<file path="src/rtl/mul_arb.sv">
// Two-port arbiter in front of one shared 64-bit multiplier, with at most one request in flight.
// Define MUL_ARB_RR_EN for round-robin arbitration; otherwise port 0 always wins a conflict.
module mul_arb (
  input  logic        clk,
  input  logic        rst,
  input  logic [63:0] p0_operand1,
  input  logic [63:0] p0_operand2,
  input  logic [2:0]  p0_mul_op,
  input  logic        p0_req_valid,
  output logic        p0_req_ready,
  output logic [63:0] p0_resp_result,
  output logic        p0_resp_valid,
  input  logic        p0_resp_ready,
  input  logic [63:0] p1_operand1,
  input  logic [63:0] p1_operand2,
  input  logic [2:0]  p1_mul_op,
  input  logic        p1_req_valid,
  output logic        p1_req_ready,
  output logic [63:0] p1_resp_result,
  output logic        p1_resp_valid,
  input  logic        p1_resp_ready,
  output logic [63:0] m_operand1,
  output logic [63:0] m_operand2,
  output logic [2:0]  m_mul_op,
  output logic        m_req_valid,
  input  logic        m_req_ready,
  input  logic [63:0] m_resp_result,
  input  logic        m_resp_valid,
  output logic        m_resp_ready
);

  logic r_busy;
  logic r_owner;
  logic w_prio;
  logic w_sel;
  logic w_any;
  logic w_owner_rdy;
  logic w_resp_hs;
  logic w_window;
  logic w_issue;

`ifdef MUL_ARB_RR_EN
  logic r_prio;
  assign w_prio = r_prio;
`else
  assign w_prio = 1'b0;
`endif

  // Selection defaults to port 0 so the multiplier operands are stable when idle.
  always_comb begin
    w_sel = 1'b0;
    if (p0_req_valid && p1_req_valid)
      w_sel = w_prio;
    else if (p1_req_valid)
      w_sel = 1'b1;
  end

  assign w_any       = p0_req_valid | p1_req_valid;
  assign w_owner_rdy = r_owner ? p1_resp_ready : p0_resp_ready;

  // Outputs are forced quiet while rst is high so nothing handshakes in the reset cycle.
  assign m_resp_ready = !rst && r_busy && w_owner_rdy;
  assign w_resp_hs    = m_resp_valid && m_resp_ready;
  assign w_window     = !r_busy || w_resp_hs;
  assign m_req_valid  = !rst && w_window && w_any;
  assign w_issue      = m_req_valid && m_req_ready;

  assign m_operand1 = w_sel ? p1_operand1 : p0_operand1;
  assign m_operand2 = w_sel ? p1_operand2 : p0_operand2;
  assign m_mul_op   = w_sel ? p1_mul_op   : p0_mul_op;

  assign p0_req_ready = w_issue && !w_sel;
  assign p1_req_ready = w_issue &&  w_sel;

  assign p0_resp_valid  = !rst && r_busy && m_resp_valid && !r_owner;
  assign p1_resp_valid  = !rst && r_busy && m_resp_valid &&  r_owner;
  assign p0_resp_result = m_resp_result;
  assign p1_resp_result = m_resp_result;

  // A same-cycle issue keeps busy set and retargets the owner to the new request.
  always_ff @(posedge clk) begin
    if (rst) begin
      r_busy  <= 1'b0;
      r_owner <= 1'b0;
    end else if (w_issue) begin
      r_busy  <= 1'b1;
      r_owner <= w_sel;
    end else if (w_resp_hs) begin
      r_busy  <= 1'b0;
    end
  end

`ifdef MUL_ARB_RR_EN
  always_ff @(posedge clk) begin
    if (rst)
      r_prio <= 1'b0;
    else if (w_issue)
      r_prio <= ~w_sel;
  end
`endif

endmodule
</file>
<file path="config.mk">
export PLATFORM = ihp-sg13g2
export DESIGN_NAME = mul_arb
export DESIGN_NICKNAME = d
export VERILOG_FILES = /design/src/rtl/mul_arb.sv
export SDC_FILE = /design/constraint.sdc
export NUM_CORES = 1
export LEC_CHECK = 0
export ABC_AREA = 1
export BUFFER_PORTS_ARGS = -buffer_cell sg13g2_buf_2
export CAP_MARGIN = 0
export CORE_AREA = 18 18 186 189
export DETAILED_ROUTE_END_ITERATION = 8
export DIE_AREA = 0 0 204 207
export SLEW_MARGIN = 20
export SYNTH_ARGS = -nofsm -noshare
export SYNTH_HDL_FRONTEND = slang
export SYNTH_SLANG_ARGS = --single-unit
</file>
<file path="constraint.sdc">
create_clock -name clk -period 0.85 [get_ports clk]
set_input_delay 0.085 -clock clk [delete_from_list [all_inputs] [get_ports clk]]
set_output_delay 0.085 -clock clk [all_outputs]
set_load 0.05 [all_outputs]
</file>
# == Word level (Yosys, flattened, before mapping) ==
# Cells that the tools add are included.
# totals
register_bits,2
in_bits,334
output_inout_bits,265
wordCells,29
# op_classes
n_mux,8
bitwise_logic,1
n_reduce_logical,18
# op_table
cell,n
64-bit 2-to-1 mux,2
1-bit logical AND,12
1-bit 2-to-1 mux,5
1-bit zero test,4
3-bit 2-to-1 mux,1
2-bit nonzero test,1
1-bit logical OR,1
1-bit OR,1

# == Depth between registers and ports, before layout ==
# Gate-level depths: netlist of the first run.
# depth
word_depth,9
depth_mapped,8
mapped_depth_nobuf,8

# == Worst setup path after synthesis of the first run ==
# No wires, ideal clock.
# synth_path
path_kind,register -> output
start,reg r_busy
end,out p1_resp_valid
arrival_ns,0.925
t_required_ns,0.765
setup_slack_ns,-0.160
path_stages_with_launch,3
path_buffers,0
path_cell_list,dfrbpq_1 -> inv_4 -> nor4_1
# synth_via
elab_chain_len,3
# synth_rtl
element,line_no,rtl
from (decl),32,logic r_busy;
from (signal assigned),83,r_busy <= 1'b0;
from (signal assigned),86,r_busy <= 1'b1;
from (signal assigned),89,r_busy <= 1'b0;
1-bit logical AND (3 in series),76,assign p1_resp_valid = !rst && r_busy && m_resp_valid && r_owner;
to (decl),20,"output logic p1_resp_valid,"
# No other way between the ends.

# == Worst setup path in the final report of the first run ==
# layout_path
start,in p1_req_valid
end,out m_operand1[30]
# layout_via
elab_chain_len,3
# layout_rtl
element,line_no,rtl
from (decl),17,"input logic p1_req_valid,"
1-bit 2-to-1 mux or 1-bit logical AND (tied branches),"54, 52",
1-bit 2-to-1 mux *,52,if (p0_req_valid && p1_req_valid)
64-bit 2-to-1 mux *,68,assign m_operand1 = w_sel ? p1_operand1 : p0_operand1;
to (decl),22,"output logic [63:0] m_operand1,"
# Every way passes the cells marked *; elsewhere a longest branch is shown, timed or not.

==> results.py, run 1 <==
metrics = {
    "run_status": {
        "outcome": "finished with violations",
        "failed_checks": "negative setup slack",
    },
    "timing": {
        "maxClockFrequency_ghz": 1.04,
        "grt_setup_unrepaired": "yes",
        "timing.final.crit_share": 1.13,
        "fin_hold_ws_ns": 0.170,
        "finalCriticalPeriod_ns": 0.962,
        "drv_slew": 0,
        "setup_ws_ns": -0.112,
        "tightest_slew_ns": 0.146,
        "slew_headroom": 0.942,
        "skew_ns": 0.000630,
        "drv_fanout": 0,
        "setup_violations": 126,
        "finalHoldViolations": 0,
    },
    "synth": {
        "syn_avg_cell_area_um2": 13.1,
        "syn_area_mm2": 0.00399,
        "synth-seq-cells": 2,
        "ys_seq_area_frac": 0.0245,
        "synth-warning-count": 1,
        "netlist-cell-type-count": 19,
        "syn_inst": 304,
    },
    "clocking": {
        "clk_latency_ns": 0.12,
        "cts_hold_buf": 0,
        "cts_max_path_buffers": 2,
        "cts_buffers": 3,
        "root_buffer": "buf_8",
        "clock_sinks": 2,
        "cts_tree": "done",
        "htreeDepth": 1,
    },
    "layout": {
        "final_common_cell": "buf_2",
        "area_growth_pct": 142,
        "mostFrequentLayoutCells": "buf_2 (272), mux2_1 (120), buf_4 (79), buf_8 (77), buf_1 (29)",
        "final_nets": 982,
        "fill_cells": 1775,
        "diodes": 0,
        "drive_above_1_share": 0.749,
        "fin_cells": 646,
    },
    "pwr": {
        "net-switching-power_uw": 1430,
        "clock_power_share": 0.091,
        "p_leak_uw": 1.33,
        "combPwrFrac": 0.867,
        "powerDensity_mw_per_mm2": 352,
        "swShare": 0.419,
        "p_seq_frac": 0.042,
        "p_int_uw": 1980,
        "ir_drop_mv": 2.40,
    },
    "setup_path": {
        "criticalPathCategory": "in -> out",
        "cp.required_ns": 0.76,
        "crit_fanout": 8,
        "arrival_ns": 0.88,
        "ff2ff_setup_slack_ns": -0.07,
        "start_kind": "input pin",
        "reg2reg_depth": 9,
        "cp-end-kind": "primary output",
        "reg2reg_to": "r_busy$_SDFFE_PP0P_",
        "reg2reg_from": "r_owner$_SDFFE_PP0P_",
    },
    "floorplan": {
        "core_area_mm2": 0.0285,
        "rows": 45,
        "start_util": 0.140,
        "die_h_um": 207,
        "die_w_um": 204,
        "num_tap_cells": 0,
        "die_area_mm2": 0.0422,
        "ios": 599,
    },
    "hold_path": {
        "hold_path_startpoint": "m_resp_result[27]",
        "hold_path_class": "in -> out",
        "hold_depth": 0,
        "whs_endpoint": "p1_resp_result[27]",
    },
    "global_routing": {
        "grt_pass1_vias": 3520,
        "grt_pass1_wl_mm": 30.9,
        "gr-usage-all-layers": 0.0674,
        "antenna_found_initial": 0,
        "grt_max_degree": 9,
        "grt.overflow.total": 0,
    },
    "detailed_routing": {
        "dr.pass1.iters": 4,
        "wl_per_cell_um": 37.2,
        "ant_nets": 0,
        "drc": 0,
        "drtIter0Drc": 108,
        "vias": 3232,
        "drt-total-wl_mm": 24.0,
        "vias_per_cell": 5.00,
    },
    "placement": {
        "dp_hpwl_mm": 20.5,
        "dp.cells": 619,
        "io_buffers": 406,
        "place.gp.congestion": 0.644,
    },
    "job": {
        "maxCapViolCount": 0,
    },
}
==> registers in the layout (all words and copies together), names as in the netlist <==
signal / flops
r_owner: 1
r_busy: 1
==> final cells by class <==
cell class | count | area [µm²] | share of cell area
tie | 2 | 14.5 | 0.00150
sequential | 2 | 102 | 0.0105
clock buffer | 3 | 70.8 | 0.00732
multi-input combinational | 150 | 2620 | 0.271
inverter | 8 | 67.1 | 0.00694
timing repair buffer | 481 | 6790 | 0.703
==> worst max path at each step <==
stage | from | to | cells past startpoint
6_report | p1_req_valid | m_operand1[30] | 9
5_1_grt | r_owner$_SDFFE_PP0P_ | p1_req_ready | 8
4_1_cts | p1_req_valid | m_operand2[39] | 8
3_5_place_dp | p1_req_valid | m_operand1[56] | 7
3_3_place_gp | p1_req_valid | m_operand1[56] | 7
2_1_floorplan | r_owner$_SDFFE_PP0P_ | p1_req_ready | 7
==> kinds of logic after synthesis <==
logic type | synth area share
and+or+nand+nor | 0.0423
muxes | 0.595
AOI/OAI and AO/OA | 0.00455
DFF | 0.0245
buffers and inverters | 0.331
other | 0.00182
==> cell usage after synthesis (all sizes together) <==
cell type | instances | share of area
buf | 143 | 0.32
mux2 | 131 | 0.60
inv | 8 | 0.014
nand2 | 6 | 0.015
nor2 | 3 | 0.0073
a21oi | 2 | 0.0045
and2 | 2 | 0.0045
dfrbpq | 2 | 0.025
nand3 | 2 | 0.0045
nor4 | 2 | 0.0055
nand4 | 1 | 0.0027
nor2b | 1 | 0.0032
tiehi | 1 | 0.0018
==> worst max-delay path, cell delays in order <==
cell and delay [ns]:
buf_16 0.05, inv_8 0.02, nor2_2 0.07, buf_2 0.10, buf_8 0.09, buf_16 0.09
buf_16 0.07, mux2_2 0.19, buf_8 0.10
==> power groups by stage <==
stage               clock [µW]  combinational, µW  sequential [µW]
floorplan                    0               1950              142
global placement             0               2220              142
finish                     311               2950              142
detailed placement           0               2230              142
CTS                        315               2610              142
global route               329               3060              142
==> layer usage <==
layer	vias to the layer above	global-route usage	wire length, µm
Metal5	-	0	0
Metal4	0	0.00323	305
Metal3	57	0.126	12100
Metal2	1579	0.142	11600
Metal1	1596	-	-
==> per-stage QoR <==
step           power, µW  cell area (µm²)  setup TNS [ns]  worst slack (ns)  utilization
4_1_cts             3060             8500           -7.81            -0.123        0.298
2_1_floorplan       2090             4030        -0.00413          -0.00413            -
6_report            3410             9670           -7.08            -0.112        0.339
3_3_place_gp        2360             7130          -12.60            -0.160        0.250
3_5_place_dp        2380             7130          -13.31            -0.160        0.250
5_1_grt             3530             9670          -13.46            -0.206        0.339
==> repair_timing <==
action / 4_1_cts / 5_1_grt
pin swaps: 4 / 3
setup buffers: 32 / 17
setup endpoints to repair: 134 / 137
resized for setup: 173 / 106
Power figures use the tool's default switching activity.
==> run 2, diff against run 1 <==
--- a/config.mk
+++ b/config.mk
@@ -11,6 +11,7 @@
 export CORE_AREA = 18 18 186 189
 export DETAILED_ROUTE_END_ITERATION = 8
 export DIE_AREA = 0 0 204 207
+export RECOVER_POWER = 100
 export SLEW_MARGIN = 20
 export SYNTH_ARGS = -nofsm -noshare
 export SYNTH_HDL_FRONTEND = slang
==> run 2 against run 1 <==
  * The flow still finishes with violations (negative setup slack)
  * Register-to-register slack is essentially flat
  * Routed wire length is essentially flat
  * Via count is essentially flat
  * Fmax is essentially flat
  * Final cell count is the same
  * Cell area is essentially flat
  * Global-route usage is the same
  * Sequential power is essentially flat
  * Core utilization is essentially flat
  * Clock power is essentially flat
  * Clock skew is essentially flat
==> results.py, run 2 (synthesis results as in run 1) <==
metrics = {
    "clocking": {
        "cts_tree": "done",
        "clk_latency_ns": 0.12,
        "htreeDepth": 1,
        "root_buffer": "buf_8",
        "cts_buffers": 3,
        "clock_sinks": 2,
        "cts_max_path_buffers": 2,
    },
    "job": {
        "maxCapViolCount": 0,
    },
    "pwr": {
        "ir_drop_mv": 2.40,
        "clock_power_share": 0.091,
        "combPwrFrac": 0.867,
        "powerDensity_mw_per_mm2": 352,
        "swShare": 0.419,
        "net-switching-power_uw": 1420,
        "p_leak_uw": 1.33,
        "p_int_uw": 1980,
        "p_seq_frac": 0.042,
        "total_power_uw": 3400,
    },
    "detailed_routing": {
        "dr.pass1.iters": 4,
        "vias_per_cell": 5.00,
        "vias": 3230,
        "wl_per_cell_um": 37.1,
        "drc": 0,
        "drt-total-wl_mm": 24.0,
        "drtIter0Drc": 111,
        "ant_nets": 0,
    },
    "placement": {
        "dp_worst_setup_slack_ns": -0.160,
        "postPlaceCellArea_mm2": 0.00713,
        "place.gp.congestion": 0.644,
        "dp.cells": 619,
        "io_buffers": 406,
        "dp_hpwl_mm": 20.5,
    },
    "timing": {
        "slew_headroom": 0.942,
        "drv_slew": 0,
        "tightest_slew_ns": 0.146,
        "finalCriticalPeriod_ns": 0.962,
        "finalHoldViolations": 0,
        "timing.final.crit_share": 1.13,
        "maxClockFrequency_ghz": 1.04,
        "setup_tns_ns": -7.00,
        "setup_ws_ns": -0.112,
        "setup_violations": 126,
        "skew_ns": 0.000630,
        "drv_fanout": 0,
        "grt_setup_unrepaired": "yes",
    },
    "global_routing": {
        "gr-usage-all-layers": 0.0674,
        "grt_pass1_vias": 3520,
        "grt_max_degree": 9,
        "grt_pass1_wl_mm": 30.9,
        "grt.overflow.total": 0,
        "antenna_found_initial": 0,
    },
    "layout": {
        "area_growth_pct": 142,
        "final_cell_area_mm2": 0.00967,
        "fill_cells": 1776,
        "diodes": 0,
        "reg.largest.list": "r_busy (1), r_owner (1)",
        "final_nets": 982,
        "fin_cells": 646,
        "final_common_cell": "buf_2",
        "drive_above_1_share": 0.748,
        "mostFrequentLayoutCells": "buf_2 (271), mux2_1 (120), buf_4 (79), buf_8 (77), buf_1 (30)",
    },
    "setup_path": {
        "cp.required_ns": 0.76,
        "start_kind": "input pin",
        "cp-end-kind": "primary output",
        "crit_fanout": 8,
        "criticalPathCategory": "in -> out",
        "arrival_ns": 0.88,
    },
    "run_status": {
        "failed_checks": "negative setup slack",
        "outcome": "finished with violations",
    },
    "floorplan": {
        "die_w_um": 204,
        "ios": 599,
        "num_tap_cells": 0,
        "die_h_um": 207,
        "core_area_mm2": 0.0285,
        "start_util": 0.140,
        "rows": 45,
        "die_area_mm2": 0.0422,
    },
    "hold_path": {
        "hold_path_class": "in -> out",
    },
}
## run 2: cell count changes in the layout (fill, tap and decap cells not counted)
cell	previous run	this run
buf_1	29	30
buf_2	272	271
## run 2: final cells by class
cell class | instances | area, µm² | share of cell area
repair buffers | 481 | 6790 | 0.703
multi-input cells | 150 | 2620 | 0.271
flip-flops and latches | 2 | 102 | 0.0105
clock buffers | 3 | 70.8 | 0.00732
inverters | 8 | 67.1 | 0.00694
tie cells | 2 | 14.5 | 0.00150
## run 2: per-layer routing
layer | vias up | track usage | wire length, µm
Metal5 | - | 0 | 0
Metal4 | 0 | 0.00323 | 315
Metal3 | 57 | 0.126 | 12100
Metal2 | 1577 | 0.142 | 11600
Metal1 | 1596 | - | -
## run 2: power groups by stage
stage / Clock (µW) / Combinational (µW) / Sequential [µW]
global route: 329 / 3060 / 142
finish: 311 / 2950 / 142
floorplan: 0 / 1950 / 142
detailed placement: 0 / 2230 / 142
CTS: 315 / 2610 / 142
global placement: 0 / 2220 / 142
## run 2: final timing paths
check | slack, ns | startpoint | end | cells past startpoint
max | -0.11 | p1_req_valid | m_operand1[30] | 9
min | 0.17 | m_resp_result[27] | p1_resp_result[27] | 0
max reg2reg | -0.07 | r_owner$_SDFFE_PP0P_ | r_busy$_SDFFE_PP0P_ | 9
min reg2reg | 0.48 | r_owner$_SDFFE_PP0P_ | r_owner$_SDFFE_PP0P_ | 4
## run 2: what timing repair did
action,4_1_cts,5_1_grt
setup endpoints to repair,134,137
pin swaps,4,3
setup buffers,32,17
resized for setup,173,106
hold buffers,0,0
## run 2: metrics by stage
stage / util / hold slack, ns
after floorplan: - / 0.138
after global placement: 0.250 / 0.170
after detailed placement: 0.250 / 0.170
after CTS: 0.298 / 0.170
after global routing: 0.339 / 0.171
final: 0.339 / 0.170
## run 2: worst max-delay path, stage by stage
cell and delay [ns]:
buf_16 0.05, inv_8 0.02, nor2_2 0.07, buf_2 0.10, buf_8 0.09, buf_16 0.09, buf_16 0.07, mux2_2 0.19
buf_8 0.10
==> run 3, diff against run 2 <==
==> constraint.sdc (replaced) <==
create_clock -name clk -period 0.8 [get_ports clk]
set_input_delay 0.08 -clock clk [delete_from_list [all_inputs] [get_ports clk]]
set_output_delay 0.08 -clock clk [all_outputs]
set_load 0.05 [all_outputs]
==> run 3 against run 2 <==
  * The run still ends with negative setup slack unresolved
  * Flip-flop and latch count is the same
  * Clock power up 5%
  * Combinational power rose by 7.1%
  * Sequential power is 6% higher
  * Hold slack lost 0.010 ns
  * Clock skew hardly changed
  * Worst setup slack lost 0.052 ns
  * Count of clock-buffer cells in the layout unchanged
  * Largest cell class unchanged
==> results.py, run 3 (synthesis results as in run 1) <==
metrics = {
    "detailed_routing": {
        "wl_per_cell_um": 38.8,
        "drc": 0,
        "vias_per_cell": 4.91,
        "dr.pass1.iters": 4,
        "vias": 3118,
        "drtIter0Drc": 84,
        "drt-total-wl_mm": 24.6,
        "ant_nets": 0,
    },
    "global_routing": {
        "gr-usage-all-layers": 0.0695,
        "grt_pass1_vias": 3609,
        "antenna_found_initial": 0,
        "grt_max_degree": 9,
        "grt_pass1_wl_mm": 31.8,
        "grt.overflow.total": 0,
    },
    "setup_path": {
        "crit_fanout": 4,
        "slowest_delay_ns": 0.20,
        "start_kind": "flop",
        "ff2ff_setup_slack_ns": -0.13,
        "reg2reg_depth": 9,
        "crit_start": "r_owner$_SDFFE_PP0P_",
        "reg2reg_to": "r_busy$_SDFFE_PP0P_",
        "timing.critical_path.mode_cell": "nand2_2",
        "crit_slowest_cell": "dfrbpq_2",
        "crit_chain": "inv_4, nand2_2, nand2_2, nand3_1, nand2_2, nand4_1, inv_2, buf_8",
        "arrival_ns": 0.88,
        "cp-end-kind": "primary output",
        "criticalPathCategory": "reg -> out",
        "reg2reg_from": "r_owner$_SDFFE_PP0P_",
        "cp.required_ns": 0.72,
    },
    "floorplan": {
        "die_area_mm2": 0.0422,
        "ios": 599,
        "die_w_um": 204,
        "rows": 45,
        "start_util": 0.140,
        "core_area_mm2": 0.0285,
        "num_tap_cells": 0,
        "die_h_um": 207,
    },
    "clocking": {
        "clk_latency_ns": 0.11,
        "root_buffer": "buf_8",
        "htreeDepth": 1,
        "clock_sinks": 2,
        "cts_hold_buf": 0,
        "cts_buffers": 3,
        "cts_max_path_buffers": 2,
        "clk_pin_slew_ns": 0.02,
        "cts_tree": "done",
    },
    "timing": {
        "skew_ns": 0.000304,
        "finalCriticalPeriod_ns": 0.964,
        "timing.final.crit_share": 1.20,
        "tightest_slew_ns": 0.171,
        "grt_setup_unrepaired": "yes",
        "finalHoldViolations": 0,
        "slew_headroom": 0.932,
        "drv_fanout": 0,
        "drv_slew": 0,
        "fin_hold_ws_ns": 0.160,
        "setup_ws_ns": -0.164,
        "setup_violations": 136,
        "maxClockFrequency_ghz": 1.04,
    },
    "layout": {
        "final_cell_area_mm2": 0.00973,
        "diodes": 0,
        "drive_above_1_share": 0.767,
        "mostFrequentLayoutCells": "buf_2 (271), mux2_1 (119), buf_4 (79), buf_8 (76), buf_16 (31)",
        "final_common_cell": "buf_2",
        "area_growth_pct": 144,
        "reg.largest.list": "r_busy (1), r_owner (1)",
        "final_nets": 971,
    },
    "pwr": {
        "powerDensity_mw_per_mm2": 374,
        "p_leak_uw": 1.32,
        "ir_drop_mv": 10.2,
    },
    "placement": {
        "postPlaceCellArea_mm2": 0.00712,
        "dp_hpwl_mm": 20.6,
        "place.gp.congestion": 0.659,
        "io_buffers": 406,
    },
    "hold_path": {
        "hold_depth": 0,
        "whs_endpoint": "p1_resp_result[1]",
        "hold_path_class": "in -> out",
        "hold_path_startpoint": "m_resp_result[1]",
    },
    "run_status": {
        "outcome": "finished with violations",
        "failed_checks": "negative setup slack",
    },
    "job": {
        "maxCapViolCount": 0,
    },
}
## run 3: cell types whose count changed in the layout (fill, tap and decap cells not counted), sizes merged
| cell | previous run | this run |
|---|---|---|
| buf | 484 | 473 |
## run 3: cell type report
type,instances,area (µm²)
fill,1795,18800
tie,2,14.5
timing repair buffer,470,6850
multi-input combinational,150,2620
inverter,8,68.9
sequential,2,102
clock buffer,3,70.8
## run 3: routing by layer
layer | routed length (µm) | GRT usage | vias to the layer above | share of wire
Metal5 | 0 | 0 | - | 0
Metal4 | 323 | 0.00237 | 0 | 0.013
Metal3 | 12600 | 0.132 | 57 | 0.51
Metal2 | 11700 | 0.144 | 1485 | 0.47
Metal1 | - | - | 1576 | -
## run 3: worst max path at each step
stage | endpoint | slack (ns) | cells after the start
after global placement | m_operand2[45] | -0.19 | 8
after detailed placement | m_operand2[45] | -0.20 | 8
final | p0_req_ready | -0.16 | 8
after floorplan | p1_req_ready | -0.05 | 7
after CTS | p0_req_ready | -0.17 | 8
after global routing | p0_req_ready | -0.28 | 7
## run 3: stage by stage
step | utilization | setup slack (ns) | setup TNS [ns] | power (µW) | instances
6_report | 0.341 | -0.164 | -12.47 | 3640 | 635
5_1_grt | 0.341 | -0.284 | -21.38 | 3780 | 635
4_1_cts | 0.317 | -0.168 | -15.39 | 3420 | 629
3_5_place_dp | 0.250 | -0.205 | -18.57 | 2530 | 617
3_3_place_gp | 0.250 | -0.193 | -17.67 | 2510 | 617
2_1_floorplan | - | -0.0491 | -0.0589 | 2230 | 305
## run 3: repair_timing
action,in CTS,in global routing
setup buffers,10,9
pin swaps,4,2
setup endpoints to repair,137,139
gates resized for setup,223,67
## run 3: power breakdown
group | internal [µW] | total (µW) | switching, µW
clock | 273 | 327 | 52.3
combinational | 1700 | 3160 | 1460
sequential | 146 | 150 | 4.52
total | 2120 | 3640 | 1520
## run 3: worst max-delay path: cells and delay by family, from the launching register on
family        cells  cell delay (ns)
buf+inv           3             0.18
simple gates      5             0.37
flops             1             0.20
